## src/rtl/ksa_shuffle_fsm.sv

```systemverilog
// ksa_shuffle_fsm
//
// RC4 key-schedule swap loop over a 256-byte S memory. For i = 0..255:
//   j = j + S[i] + key[i mod KEY_BYTES];  swap S[i], S[j]
// The S memory is external with a fixed 2-cycle read latency. Each
// iteration is read S[i], read S[j], write S[i], write S[j], 8 cycles total.
//
// Handshake: start is a level request held high for the whole operation.
// done rises when the 256th swap has been written. done stays high while
// start stays high. Dropping start in any active state returns the block to
// IDLE on the next edge, and no further write is issued.
//
// Optional feature macro: KSA_SHUFFLE_SKIP_EQUAL_EN
//   When defined, an iteration whose new j equals i skips the read of S[j]
//   and both writes. The swap would be a no-op, so the iteration takes
//   3 cycles instead of 8.
//
// Ports
//   CLOCK_50    in   clock, rising edge
//   reset_n     in   asynchronous active-low reset
//   start       in   level request
//   secret_key  in   8*KEY_BYTES bits, key byte 0 in the most significant byte
//   s_q         in   S-memory read data (valid 2 edges after the address)
//   s_address   out  S-memory address
//   s_data      out  S-memory write data
//   s_wren      out  S-memory write enable
//   done        out  shuffle complete
//   debug_state out  current FSM state encoding, for observation
module ksa_shuffle_fsm #(
    parameter int KEY_BYTES = 3
) (
    input  logic                   CLOCK_50,
    input  logic                   reset_n,
    input  logic                   start,
    input  logic [8*KEY_BYTES-1:0] secret_key,
    input  logic [7:0]             s_q,
    output logic [7:0]             s_address,
    output logic [7:0]             s_data,
    output logic                   s_wren,
    output logic                   done,
    output logic [3:0]             debug_state
);

    typedef enum logic [3:0] {
        IDLE = 4'd0,
        RD_I = 4'd1,
        WT_I = 4'd2,
        LT_I = 4'd3,
        RD_J = 4'd4,
        WT_J = 4'd5,
        LT_J = 4'd6,
        WR_I = 4'd7,
        WR_J = 4'd8,
        DONE = 4'd9
    } state_t;

    state_t     state, state_nxt;
    logic [7:0] i, i_nxt;
    logic [7:0] j, j_nxt;
    logic [7:0] s_i, s_i_nxt;
    logic [7:0] s_j, s_j_nxt;

    int         key_sel;
    logic [7:0] key_byte;
    logic [7:0] j_new;

    // Key byte for the current i. Byte 0 is the most significant byte of
    // secret_key, so the shift counts down from the top.
    always_comb begin
        key_sel  = int'(i) % KEY_BYTES;
        key_byte = 8'(secret_key >> (8 * (KEY_BYTES - 1 - key_sel)));
        // 8-bit sum: wraps modulo 256 and drops the carry.
        j_new    = j + s_q + key_byte;
    end

    always_ff @(posedge CLOCK_50 or negedge reset_n) begin
        if (!reset_n) begin
            state <= IDLE;
            i     <= 8'd0;
            j     <= 8'd0;
            s_i   <= 8'd0;
            s_j   <= 8'd0;
        end else begin
            state <= state_nxt;
            i     <= i_nxt;
            j     <= j_nxt;
            s_i   <= s_i_nxt;
            s_j   <= s_j_nxt;
        end
    end

    always_comb begin
        state_nxt = state;
        i_nxt     = i;
        j_nxt     = j;
        s_i_nxt   = s_i;
        s_j_nxt   = s_j;
        s_address = 8'd0;
        s_data    = 8'd0;
        s_wren    = 1'b0;
        done      = 1'b0;

        case (state)
            IDLE: begin
                if (start) begin
                    state_nxt = RD_I;
                    i_nxt     = 8'd0;
                    j_nxt     = 8'd0;
                end
            end
            RD_I: begin
                s_address = i;
                state_nxt = WT_I;
            end
            WT_I: begin
                s_address = i;
                state_nxt = LT_I;
            end
            LT_I: begin
                s_address = i;
                s_i_nxt   = s_q;
                j_nxt     = j_new;
                state_nxt = RD_J;
`ifdef KSA_SHUFFLE_SKIP_EQUAL_EN
                // Swapping S[i] with itself changes nothing, so move on.
                if (j_new == i) begin
                    if (i == 8'hFF) begin
                        state_nxt = DONE;
                    end else begin
                        i_nxt     = i + 8'd1;
                        state_nxt = RD_I;
                    end
                end
`endif
            end
            RD_J: begin
                s_address = j;
                state_nxt = WT_J;
            end
            WT_J: begin
                s_address = j;
                state_nxt = LT_J;
            end
            LT_J: begin
                s_address = j;
                s_j_nxt   = s_q;
                state_nxt = WR_I;
            end
            WR_I: begin
                s_address = i;
                s_data    = s_j;
                // Gated by start so that an abort in this cycle writes nothing.
                s_wren    = start;
                state_nxt = WR_J;
            end
            WR_J: begin
                s_address = j;
                s_data    = s_i;
                s_wren    = start;
                if (i == 8'hFF) begin
                    state_nxt = DONE;
                end else begin
                    i_nxt     = i + 8'd1;
                    state_nxt = RD_I;
                end
            end
            DONE: begin
                done = 1'b1;
            end
            default: begin
                state_nxt = IDLE;
            end
        endcase

        // A dropped request ends any operation, including the DONE hold.
        if (!start) begin
            state_nxt = IDLE;
        end
    end

    assign debug_state = state;

endmodule

```

## config.mk

```make
export PLATFORM = asap7
export DESIGN_NAME = ksa_shuffle_fsm
export DESIGN_NICKNAME = d
export VERILOG_FILES = /design/src/rtl/ksa_shuffle_fsm.sv
export SDC_FILE = /design/constraint.sdc
export NUM_CORES = 1
export LEC_CHECK = 0
export BUFFER_PORTS_ARGS = -buffer_cell BUFx2_ASAP7_75t_R
export CAP_MARGIN = 20
export CORE_UTILIZATION = 59
export CORNER = TC
export CTS_BUF_LIST = BUFx4_ASAP7_75t_R BUFx8_ASAP7_75t_R BUFx16f_ASAP7_75t_R
export DETAILED_ROUTE_END_ITERATION = 8
export PLACE_DENSITY = 0.88
export SETUP_SLACK_MARGIN = 30.0
export SLEW_MARGIN = 20
export SYNTH_ARGS = -nofsm -noshare
export SYNTH_HDL_FRONTEND = slang
export SYNTH_SLANG_ARGS = --single-unit
```

## constraint.sdc

```tcl
# times in ps, capacitances in fF
create_clock -name CLOCK_50 -period 1080 [get_ports CLOCK_50]
set_input_delay 54 -clock CLOCK_50 [delete_from_list [all_inputs] [get_ports CLOCK_50]]
set_output_delay 54 -clock CLOCK_50 [all_outputs]
set_load 0.5 [all_outputs]
```

==> results.ini, run 1 <==
[timing]
hold_violations = 0
relSlewSlack = 0.470
tightest_slew_ps = 170
fin_crit_sh = 0.739
clock.fmax_ghz = 1.25
min_period_ps = 799
drv_slew = 0
fin_setup_tns_ps = 0
rsz0062_at_grt = no
setup_violations = 0
clock_skew_ps = 3.70
setup_ws_ps = 281

[drt]
dr.pass1.iters = 4
postRouteAntennaNets = 0
vias_per_cell = 6.92
vias = 3199
wl_per_cell_um = 1.75
wirelength_um = 810
drc_errors = 0
drt_iter0_markers = 77

[grt]
grt_max_degree = 37
grt_use_m4 = 0.0250
grt_pass1_wl_um = 1360
grt_usage = 0.0920
grt-ovfl-total = 0
grt-busiest-layer = M3
grt_use_m3 = 0.207
grt_pass1_vias = 3034
m2_usage = 0.189

[worst_setup_path]
reg2reg_slack_ps = 281
criticalPathCategory = reg -> reg
worstSetupEndpoint = j[7]
timing.rr.start = i[4]
endpoint_kind = register
worstPathRequired_ps = 1119
critPathMaxFanout = 15
crit_arrival_ps = 837
startpoint_type = register
crit_start = i[4]
reg2reg_depth = 21
timing.rr.end = j[7]

[clocking]
path_clk_slew_ps = 24
clk_latency_ps = 56
postCtsSetupRepairBufs = 0
cts_hold_buf = 0
cts_tree = built
cts_buffer_depth = 2
cts.repair.resized = 0
cts_buffers = 5
cts_root_buffer = BUFx4
cts_max_level = 2
cts_sinks = 36

[die]
die_w_um = 10.6
coreArea_um2 = 71.4
fp.dieH_um = 10.6
ios = 57
die_area_um2 = 112
initial_core_util = 0.611
fp-row-count = 31

[layout]
final_cell_mix = 56 x BUFx2, 40 x INVx1, 36 x DFFASRHQNx1, 36 x TIEHIx1
nets = 442
area_growth_pct = 13.7
drive_above_1_share = 0.343
antenna_cells = 0
stdcell_area_um2 = 49.6
final_cells = 462
layout_commonest_cell = BUFx2

[logic_synthesis]
ys_warn_count = 1
synth_seq_area_share = 0.313
ys_ff_latch = 36
syn_area_um2 = 43.6
synth_cells = 323
avgSynthCellArea_um2 = 0.135
synth.distinct_cells = 43

[power]
p_leak_nw = 36.3
p_total_mw = 0.257
power_density_mw_per_mm2 = 5190
vdd_drop_max_mv = 1.96

[placed_design]
dp.cells = 454
gp_congestion = 0.541
port_buffers = 56
placed_cell_area_um2 = 48.9
hpwl_um = 644
place_ws_ps = 284

[outcome]
outcome = complete, no violations

[job]
maxCapViolCount = 0

[min_path]
hold_path_class = in -> reg
hold_depth = 2

## metal layers
metal	routed length [µm]	vias to the layer above
M2	255	1750
M1	-	1198
M5	35	0
M7	0	-
M6	0	0
M3	450	206
M4	70	45
## cell type report
type                       count  area (µm²)
inverter                      43        2.01
fill                         387        21.8
sequential                    36        13.6
tap                           62        1.81
clock buffer                   5       0.510
timing repair buffer          56        4.08
tie                           36        1.57
multi-input combinational    221        25.7
clock inverter                 3       0.219
## worst max-delay path, stage by stage, from the launching register on
cell and delay, ps:
DFFASRHQNx1 116, INVx1 37, AND5x1 33, AO21x2 29, OAI22x1 22, NAND3x2 26, OR3x2 45, AOI22x1 52
NAND2x1 15, OA211x2 38, AO21x2 28, FAx1 76, INVx1 29, FAx1 34, MAJx2 36, INVx1 11
MAJx2 27, MAJx2 25, MAJx2 24, XNOR2x2 37, XNOR2x1 22, OAI22x1 13
## logic make-up (layout without fill, tap and decap cells)
logic type	Yosys count	in the layout	synth area share
AOI/OAI and AO/OA	90	90	0.246
xor gates and xnor gates	22	22	0.0819
adders and majority gates	17	17	0.0645
buffers and inverters	65	107	0.0959
DFF	36	36	0.313
other	1	36	0.00100
and+or+nand+nor	92	92	0.198
## how the worst min path moves through the flow
stage             from             end
2_1_floorplan  reset_n  debug_state[0]
6_report         start  debug_state[1]
5_1_grt         s_q[1]          s_j[1]
3_5_place_dp      j[5]            j[5]
4_1_cts          start  debug_state[1]
3_3_place_gp      j[5]            j[5]
## stage by stage
step	utilization	hold WS [ps]
2_1_floorplan	-	32.8
3_3_place_gp	0.684	64.7
3_5_place_dp	0.684	65.5
4_1_cts	0.695	15.3
5_1_grt	0.695	15.4
6_report	0.695	15.0
## report_power, final
group / internal (mW) / switching (mW) / total [mW]
clock: 0.00944 / 0.0143 / 0.0238
combinational: 0.0963 / 0.0781 / 0.174
sequential: 0.0437 / 0.0155 / 0.0592
## registers in the layout (all words and copies together) (netlist names)
register     cells
s_j              8
debug_state      4
j                8
s_i              8
i                8
## synthesized netlist by cell type
master	n	share of area
NAND3x1	1	0.0037
XOR2x2	5	0.018
FAx1	8	0.037
BUFx4f	1	0.0027
BUFx12f	1	0.0060
OA211x2	7	0.019
AO21x2	5	0.012
AO22x1	2	0.0060
BUFx2	15	0.025
AOI211x1	3	0.012
NAND3x2	1	0.0067
BUFx5	1	0.0027
BUFx6f	4	0.013
INVx1	40	0.040
OAI22x1	24	0.080
AND5x1	2	0.0053
AND4x1	3	0.0070
AOI21x1	4	0.011
XNOR2x2	14	0.051
OR3x2	1	0.0023
AO211x2	1	0.0053
AND4x2	3	0.0080
XNOR2x1	2	0.0080
AO21x1	26	0.052
NOR2x1	26	0.052
OR5x1	1	0.0027
DFFASRHQNx1	36	0.31
OR3x1	16	0.032
AOI22x1	4	0.013
AND2x2	7	0.014
XOR2x1	1	0.0040
AO221x2	1	0.0037
NAND2x1	13	0.026
OAI21x1	2	0.0053
OA22x2	1	0.0033
MAJx2	9	0.027
TIEHIx1	1	0.0010
OA21x2	10	0.023
AND3x1	8	0.016
OR4x1	5	0.012
INVx2	2	0.0027
INVx8	1	0.0033
OR2x2	5	0.010
(Power assumes the default switching activity.)
==> run 2, diff against run 1 <==
- ABC_AREA: default -> 1
- CORE_UTILIZATION: 59 -> 52
- PLACE_DENSITY: 0.88 -> 0.83
- clock period: 1080 -> 670 ps (I/O delays scaled with it)
==> results.ini, run 2 <==
[worst_setup_path]
timing.rr.end = j[7]  ; unchanged
cp_num_cells = 27  ; was 21
endpoint_kind = register  ; unchanged
cp_top_family = simple AND/OR/NAND/NOR gates  ; was adder cells
worstPathRequired_ps = 708  ; was 1119 ps
slowest_delay_ps = 79  ; was 116 ps
criticalPathCategory = reg -> reg  ; unchanged
crit_buf_inv = 2  ; was 3
critPathSlowestCell = DFFASRHQNx1  ; unchanged
worstSetupEndpoint = j[7]  ; unchanged
crit_arrival_ps = 742  ; was 837 ps
startpoint_type = register  ; unchanged
reg2reg_depth = 27  ; was 21
reg2reg_slack_ps = -34  ; was 281 ps
critPathMaxFanout = 6  ; was 15
crit_start = i[7]  ; was i[4]
timing.rr.start = i[7]  ; was i[4]

[placed_design]
port_buffers = 56  ; unchanged
gp_congestion = 0.574  ; was 0.541
place_ws_ps = -49.5  ; was 284 ps
hpwl_um = 700  ; was 644 µm
dp.cells = 520  ; was 454

[layout]
final.fill_count = 430  ; was 387
final_cell_mix = 62 x BUFx2, 56 x INVx1, 37 x BUFx3  ; was 56 x BUFx2, 40 x INVx1, 36 x DFFASRHQNx1, 36 x TIEHIx1
layout_commonest_cell = BUFx2  ; unchanged
area_growth_pct = 28.1  ; was 13.7%
antenna_cells = 0  ; unchanged
final_cells = 541  ; was 462
drive_above_1_share = 0.347  ; was 0.343
nets = 518  ; was 442

[min_path]
hold_path_class = in -> async  ; was in -> reg

[outcome]
violations = setup timing
outcome = finished with violations  ; was complete, no violations

[timing]
clock.fmax_ghz = 1.42  ; was 1.25 GHz
min_period_ps = 704  ; was 799 ps
relSlewSlack = 0.503  ; was 0.470
clock_skew_ps = 3.89  ; was 3.70 ps
setup_ws_ps = -34.1  ; was 281 ps
setup_violations = 4  ; was 0
hold_violations = 0  ; unchanged
fin_crit_sh = 1.05  ; was 0.739
fin_hold_ws_ps = 2.51  ; was 15.0 ps
drv_slew = 0  ; unchanged
tightest_slew_ps = 159  ; was 170 ps
rsz0062_at_grt = yes  ; was no

[power]
p_leak_nw = 46.1  ; was 36.3 nW
p_total_mw = 0.257  ; about the same
power_density_mw_per_mm2 = 4740  ; was 5190 mW/mm²
vdd_drop_max_mv = 1.70  ; was 1.96 mV

[logic_synthesis]
ys_warn_count = 1  ; unchanged
ys_ff_latch = 36  ; unchanged
synth_cells = 341  ; was 323
synthMostInstantiatedCell = INVx1  ; unchanged
synth_top_area_share = 0.323  ; was 0.313
avgSynthCellArea_um2 = 0.124  ; was 0.135 µm²
synth_ff_type = DFFASRHQNx1  ; unchanged
async_reset_ff_frac = 1.00  ; unchanged
syn_area_um2 = 42.3  ; was 43.6 µm²
synthTopCellsByCount = 60 x INVx1, 36 x DFFASRHQNx1, 35 x AO21x1  ; was 40 x INVx1, 36 x DFFASRHQNx1, 26 x AO21x1, 26 x NOR2x1, 24 x OAI22x1
synthTopCellsByArea = DFFASRHQNx1 32%, AO21x1 7.2%, INVx1 6.2%  ; was DFFASRHQNx1 31%, OAI22x1 8.0%, AO21x1 5.2%
synth_seq_area_share = 0.323  ; was 0.313
synth.distinct_cells = 32  ; was 43
yosys.area.top_type = DFFASRHQNx1  ; unchanged

[drt]
drc_errors = 0  ; unchanged
wl_m2_um = 306  ; was 255 µm
m3_length_um = 425  ; was 450 µm
vias = 3437  ; was 3199
wl_per_cell_um = 1.59  ; was 1.75 µm
postRouteAntennaNets = 0  ; unchanged
dr.pass1.iters = 4  ; unchanged
vias_per_cell = 6.35  ; was 6.92
drt_iter0_markers = 70  ; was 77
wirelength_um = 861  ; was 810 µm
wl_m4_um = 102  ; was 70 µm

[clocking]
cts_buffer_depth = 2  ; unchanged
cts_tree = built  ; unchanged
path_clk_slew_ps = 22  ; was 24 ps
cts_root_buffer = BUFx4  ; unchanged
cts_max_level = 2  ; unchanged
clk_latency_ps = 55  ; was 56 ps
cts_buffers = 5  ; unchanged
cts_sinks = 36  ; unchanged

[die]
fp-row-count = 33  ; was 31
initial_core_util = 0.529  ; was 0.611
fp.dieH_um = 11.0  ; was 10.6 µm
ios = 57  ; unchanged
die_area_um2 = 121  ; was 112 µm²
coreArea_um2 = 79.9  ; was 71.4 µm²
die_w_um = 11.0  ; was 10.6 µm

[grt]
grt_pass1_vias = 3212  ; was 3034
grt_usage = 0.0893  ; was 0.0920
grt-ovfl-total = 0  ; unchanged
grt_pass1_wl_um = 1440  ; was 1360 µm
grt_max_degree = 37  ; unchanged

[job]
maxCapViolCount = 0  ; unchanged

## run 2: cell types whose count changed in the layout (fill, tap and decap cells not counted), moves of 7 or more
cell	delta
OR3x1	-12
AO22x1	+8
INVx1	+16
NAND2x1	+12
AOI21x1	+12
MAJx2	-9
OAI21x1	+20
XNOR2x2	-13
AND2x2	+8
OA211x2	-7
AO21x1	+9
BUFx3	+37
AO32x1	+15
OAI22x1	-23
## run 2: per-stage QoR
stage	area [µm²]	TNS, ps	util
after global routing	54.2	-184	0.678
after CTS	53.8	-68.5	0.674
final	54.2	-76.3	0.678
after floorplan	44.1	-48.0	-
after global placement	52.3	-62.4	0.655
after detailed placement	52.3	-127	0.655
## run 2: final cells by class
cell class              count  area, µm²  share of cell area
clock buffers               6      0.612              0.0113
clock inverters             1     0.0583             0.00108
inverters                  66       3.12              0.0576
multi-input cells         226       24.8               0.457
flip-flops and latches     36       13.6               0.252
well taps                  66       1.92              0.0355
tie cells                  36       1.57              0.0291
repair buffers            104       8.49               0.157
## run 2: logic make-up (layout without fill, tap and decap cells)
group / count (synthesis) / count (layout) / share of synthesized area
AOI/OAI and AO/OA: 114 / 114 / 0.294
and+or+nand+nor: 95 / 95 / 0.213
buffers and inverters: 78 / 177 / 0.0959
DFF: 36 / 36 / 0.323
xor gates and xnor gates: 9 / 9 / 0.0341
adders and majority gates: 8 / 8 / 0.0386
other: 1 / 36 / 0.00103
## run 2: power by group
| part | internal (mW) | total (mW) | switching (mW) |
|---|---|---|---|
| sequential | 0.0689 | 0.0796 | 0.0107 |
| clock | 0.0165 | 0.0365 | 0.0200 |
| combinational | 0.0783 | 0.141 | 0.0622 |
## run 2: worst min path at each step
stage / startpoint / to / slack, ps / depth (start not counted)
global route: start / debug_state[2] / 2 / 2
global placement: s_q[6] / s_i[6] / 60 / 2
floorplan: reset_n / debug_state[0] / 12 / 0
finish: reset_n / s_i[5] / 3 / 1
CTS: s_q[1] / s_i[1] / 0.1 / 2
detailed placement: s_q[6] / s_i[6] / 61 / 2
## run 2: layer usage
metal  vias up  part of all wire  global-route usage
M1        1342                 -                   -
M2        1837              0.36               0.200
M3         232              0.49               0.182
M4          26              0.12              0.0276
M5           0             0.031              0.0263
M6           0                 0                   0
M7           -                 0                   0
## run 2: what timing repair did
action / in CTS / in global routing
gates cloned: 0 / 0
resized for setup: 2 / 1
endpoints found under the hold margin: 3 / 3
hold buffers: 3 / 3
pin swaps: 14 / 13
endpoints found under the setup margin: 5 / 5
setup buffers: 7 / 1
## run 2: worst register-to-register path, stage by stage (launching register included)
cell and delay [ps]:
DFFASRHQNx1 79, INVx3 31, NOR2x2 23, NOR2x1 16, OAI21x1 23, NAND2x1 26
OAI21x1 19, NAND2x1 20, NAND2x1 13, AOI21x1 27, NAND2x2 16, INVx2 11
OAI21x1 16, NAND2x1 29, NOR2x2 15, AO21x1 23, AO21x1 25, OAI21x1 11
FAx1 59, NAND2x1 30, FAx1 28, AO21x1 27, AO21x1 23, AND2x2 21
OAI22x1 12, XOR2x2 32, AND2x2 22, OAI21x1 11
==> run 3, diff against run 2 <==
- CORE_UTILIZATION: 52 -> 35
- PLACE_DENSITY: 0.83 -> 0.62
==> results.ini, run 3 (synthesis gave the netlist of run 2 again) <==
[worst_setup_path]
endpoint_kind = register  ; unchanged
critPathMaxFanout = 6  ; unchanged
reg2reg_depth = 27  ; unchanged
criticalPathCategory = reg -> reg  ; unchanged
crit_arrival_ps = 746  ; was 742 ps
startpoint_type = register  ; unchanged
worstPathRequired_ps = 708  ; about the same

[outcome]
outcome = finished with violations  ; unchanged
violations = setup timing  ; unchanged

[layout]
post-route-util = 0.469  ; was 0.678
nets = 529  ; was 518
area_growth_pct = 31.3  ; was 28.1%
drive_above_1_share = 0.362  ; was 0.347
layout_commonest_cell = BUFx2  ; unchanged
final-seq-area_um2 = 13.6  ; unchanged
final_cell_mix = 62 x BUFx2, 56 x INVx1, 48 x BUFx3  ; was 62 x BUFx2, 56 x INVx1, 37 x BUFx3
antenna_cells = 0  ; unchanged
final.fill_count = 678  ; was 430
multiInputGateArea_um2 = 24.8  ; unchanged

[drt]
m3_length_um = 438  ; was 425 µm
dr.pass1.iters = 3  ; was 4
wl_per_cell_um = 1.64  ; was 1.59 µm
wirelength_um = 927  ; was 861 µm
wl_m2_um = 370  ; was 306 µm
wl_m4_um = 87  ; was 102 µm
vias_per_cell = 6.11  ; was 6.35
drc_errors = 0  ; unchanged
postRouteAntennaNets = 0  ; unchanged
vias = 3461  ; was 3437
drt_iter0_markers = 54  ; was 70

[timing]
setup_violations = 3  ; was 4
min_period_ps = 708  ; was 704 ps
clock_skew_ps = 3.25  ; was 3.89 ps
hold_violations = 0  ; unchanged
setup_ws_ps = -38.3  ; was -34.1 ps
rsz0062_at_grt = yes  ; unchanged
relSlewSlack = 0.490  ; was 0.503
fin_crit_sh = 1.06  ; was 1.05
drv_slew = 0  ; unchanged
tightest_slew_ps = 163  ; was 159 ps
clock.fmax_ghz = 1.41  ; was 1.42 GHz

[grt]
grt_max_degree = 37  ; unchanged
grt_pass1_wl_um = 1540  ; was 1440 µm
grt-ovfl-total = 0  ; unchanged
grt_usage = 0.0701  ; was 0.0893
grt_pass1_vias = 3370  ; was 3212

[power]
p_seq_frac = 0.303  ; was 0.310
p_leak_nw = 48.2  ; was 46.1 nW
power_density_mw_per_mm2 = 4730  ; was 4740 mW/mm²
netSwitchingPower_mw = 0.0967  ; was 0.0929 mW
internal-power_mw = 0.166  ; was 0.164 mW
p_total_mw = 0.262  ; was 0.257 mW
p_comb_frac = 0.557  ; was 0.548
p_sw_frac = 0.368  ; was 0.362
pwr-share-clk = 0.140  ; was 0.142
vdd_drop_max_mv = 2.17  ; was 1.70 mV

[clocking]
cts_sinks = 36  ; unchanged
cts_root_buffer = BUFx4  ; unchanged
path_clk_slew_ps = 23  ; was 22 ps
cts_buffer_depth = 2  ; unchanged
cts_max_level = 2  ; unchanged
cts_buffers = 5  ; unchanged
cts_tree = built  ; unchanged
clk_latency_ps = 56  ; was 55 ps

[min_path]
hold_depth = 2
hold_path_class = in -> reg  ; was in -> async

[die]
die_w_um = 13.0  ; was 11.0 µm
ios = 57  ; unchanged
initial_core_util = 0.357  ; was 0.529
coreArea_um2 = 118  ; was 79.9 µm²
fp-row-count = 40  ; was 33
die_area_um2 = 169  ; was 121 µm²
fp.dieH_um = 13.0  ; was 11.0 µm

[placed_design]
hpwl_um = 750  ; was 700 µm
port_buffers = 56  ; unchanged
gp_congestion = 0.555  ; was 0.574

[job]
maxCapViolCount = 0  ; unchanged

[run 3: final timing paths]
path	startpoint	endpoint	slack (ps)
max	i[7]	j[7]	-38
min	start	debug_state[3]	3
max reg2reg	i[7]	j[7]	-38
min reg2reg	s_j[3]	s_j[3]	69
max in group asynchronous	reset_n	debug_state[1]	632
min in group asynchronous	reset_n	s_i[5]	5
[run 3: layout make-up]
class	count	area share
Tap cell	80	0.0420
Inverter	66	0.0562
Multi-Input combinational cell	226	0.446
Sequential cell	36	0.246
Timing Repair Buffer	115	0.170
Tie cell	36	0.0284
Clock inverter	2	0.00263
Clock buffer	5	0.00919
[run 3: repair_timing]
| action | 4_1_cts | 5_1_grt |
|---|---|---|
| hold buffers | 6 | 0 |
| gates resized for setup | 2 | 0 |
| endpoints found under the hold margin | 6 | 0 |
| pin swaps | 23 | 12 |
| setup endpoints to repair | 5 | 6 |
| setup buffers | 6 | 4 |
[run 3: worst max-delay path, stage by stage (launching register included)]
cell,delay (ps)
DFFASRHQNx1,80
INVx3,31
NOR2x2,21
NOR2x1,16
OAI21x1,20
BUFx6f,25
BUFx3,17
AOI21x1,12
AOI21x1,18
AOI21x1,19
NOR2x1,18
AOI21x1,17
OAI21x1,18
NAND2x1,29
NOR2x2,14
AO21x1,22
AO21x1,24
OAI21x1,11
FAx1,60
NAND2x1,35
FAx1,29
AO21x1,28
AO21x1,24
AND2x2,22
OAI22x1,12
XOR2x2,31
AND2x2,22
OAI21x1,11
[run 3: through the flow]
stage	worst slack, ps	setup TNS, ps	hold WS (ps)	std cells	area [µm²]
after global routing	-71.7	-227	1.78	566	55.5
after detailed placement	-43.8	-98.9	60.3	543	53.5
after CTS	-41.2	-87.0	1.90	562	55.1
final	-38.3	-79.9	2.59	566	55.5
after global placement	-30.6	-63.2	60.0	543	53.5
after floorplan	-46.1	-48.0	12.3	376	44.1
[run 3: power by group through the flow]
stage | Clock, mW | Sequential [mW] | Combinational [mW]
2_1_floorplan | 0 | 0.0792 | 0.109
3_3_place_gp | 0 | 0.0809 | 0.137
3_5_place_dp | 0 | 0.0811 | 0.139
4_1_cts | 0.0371 | 0.0797 | 0.145
5_1_grt | 0.0389 | 0.0805 | 0.153
6_report | 0.0368 | 0.0795 | 0.146
[run 3: layer usage]
metal  up-vias  track usage  part of all wire
M3         195        0.139              0.47
M6           0            0                 0
M1        1364            -                 -
M7           -            0                 0
M2        1874        0.168              0.40
M5           0       0.0200             0.033
M4          28       0.0156             0.094
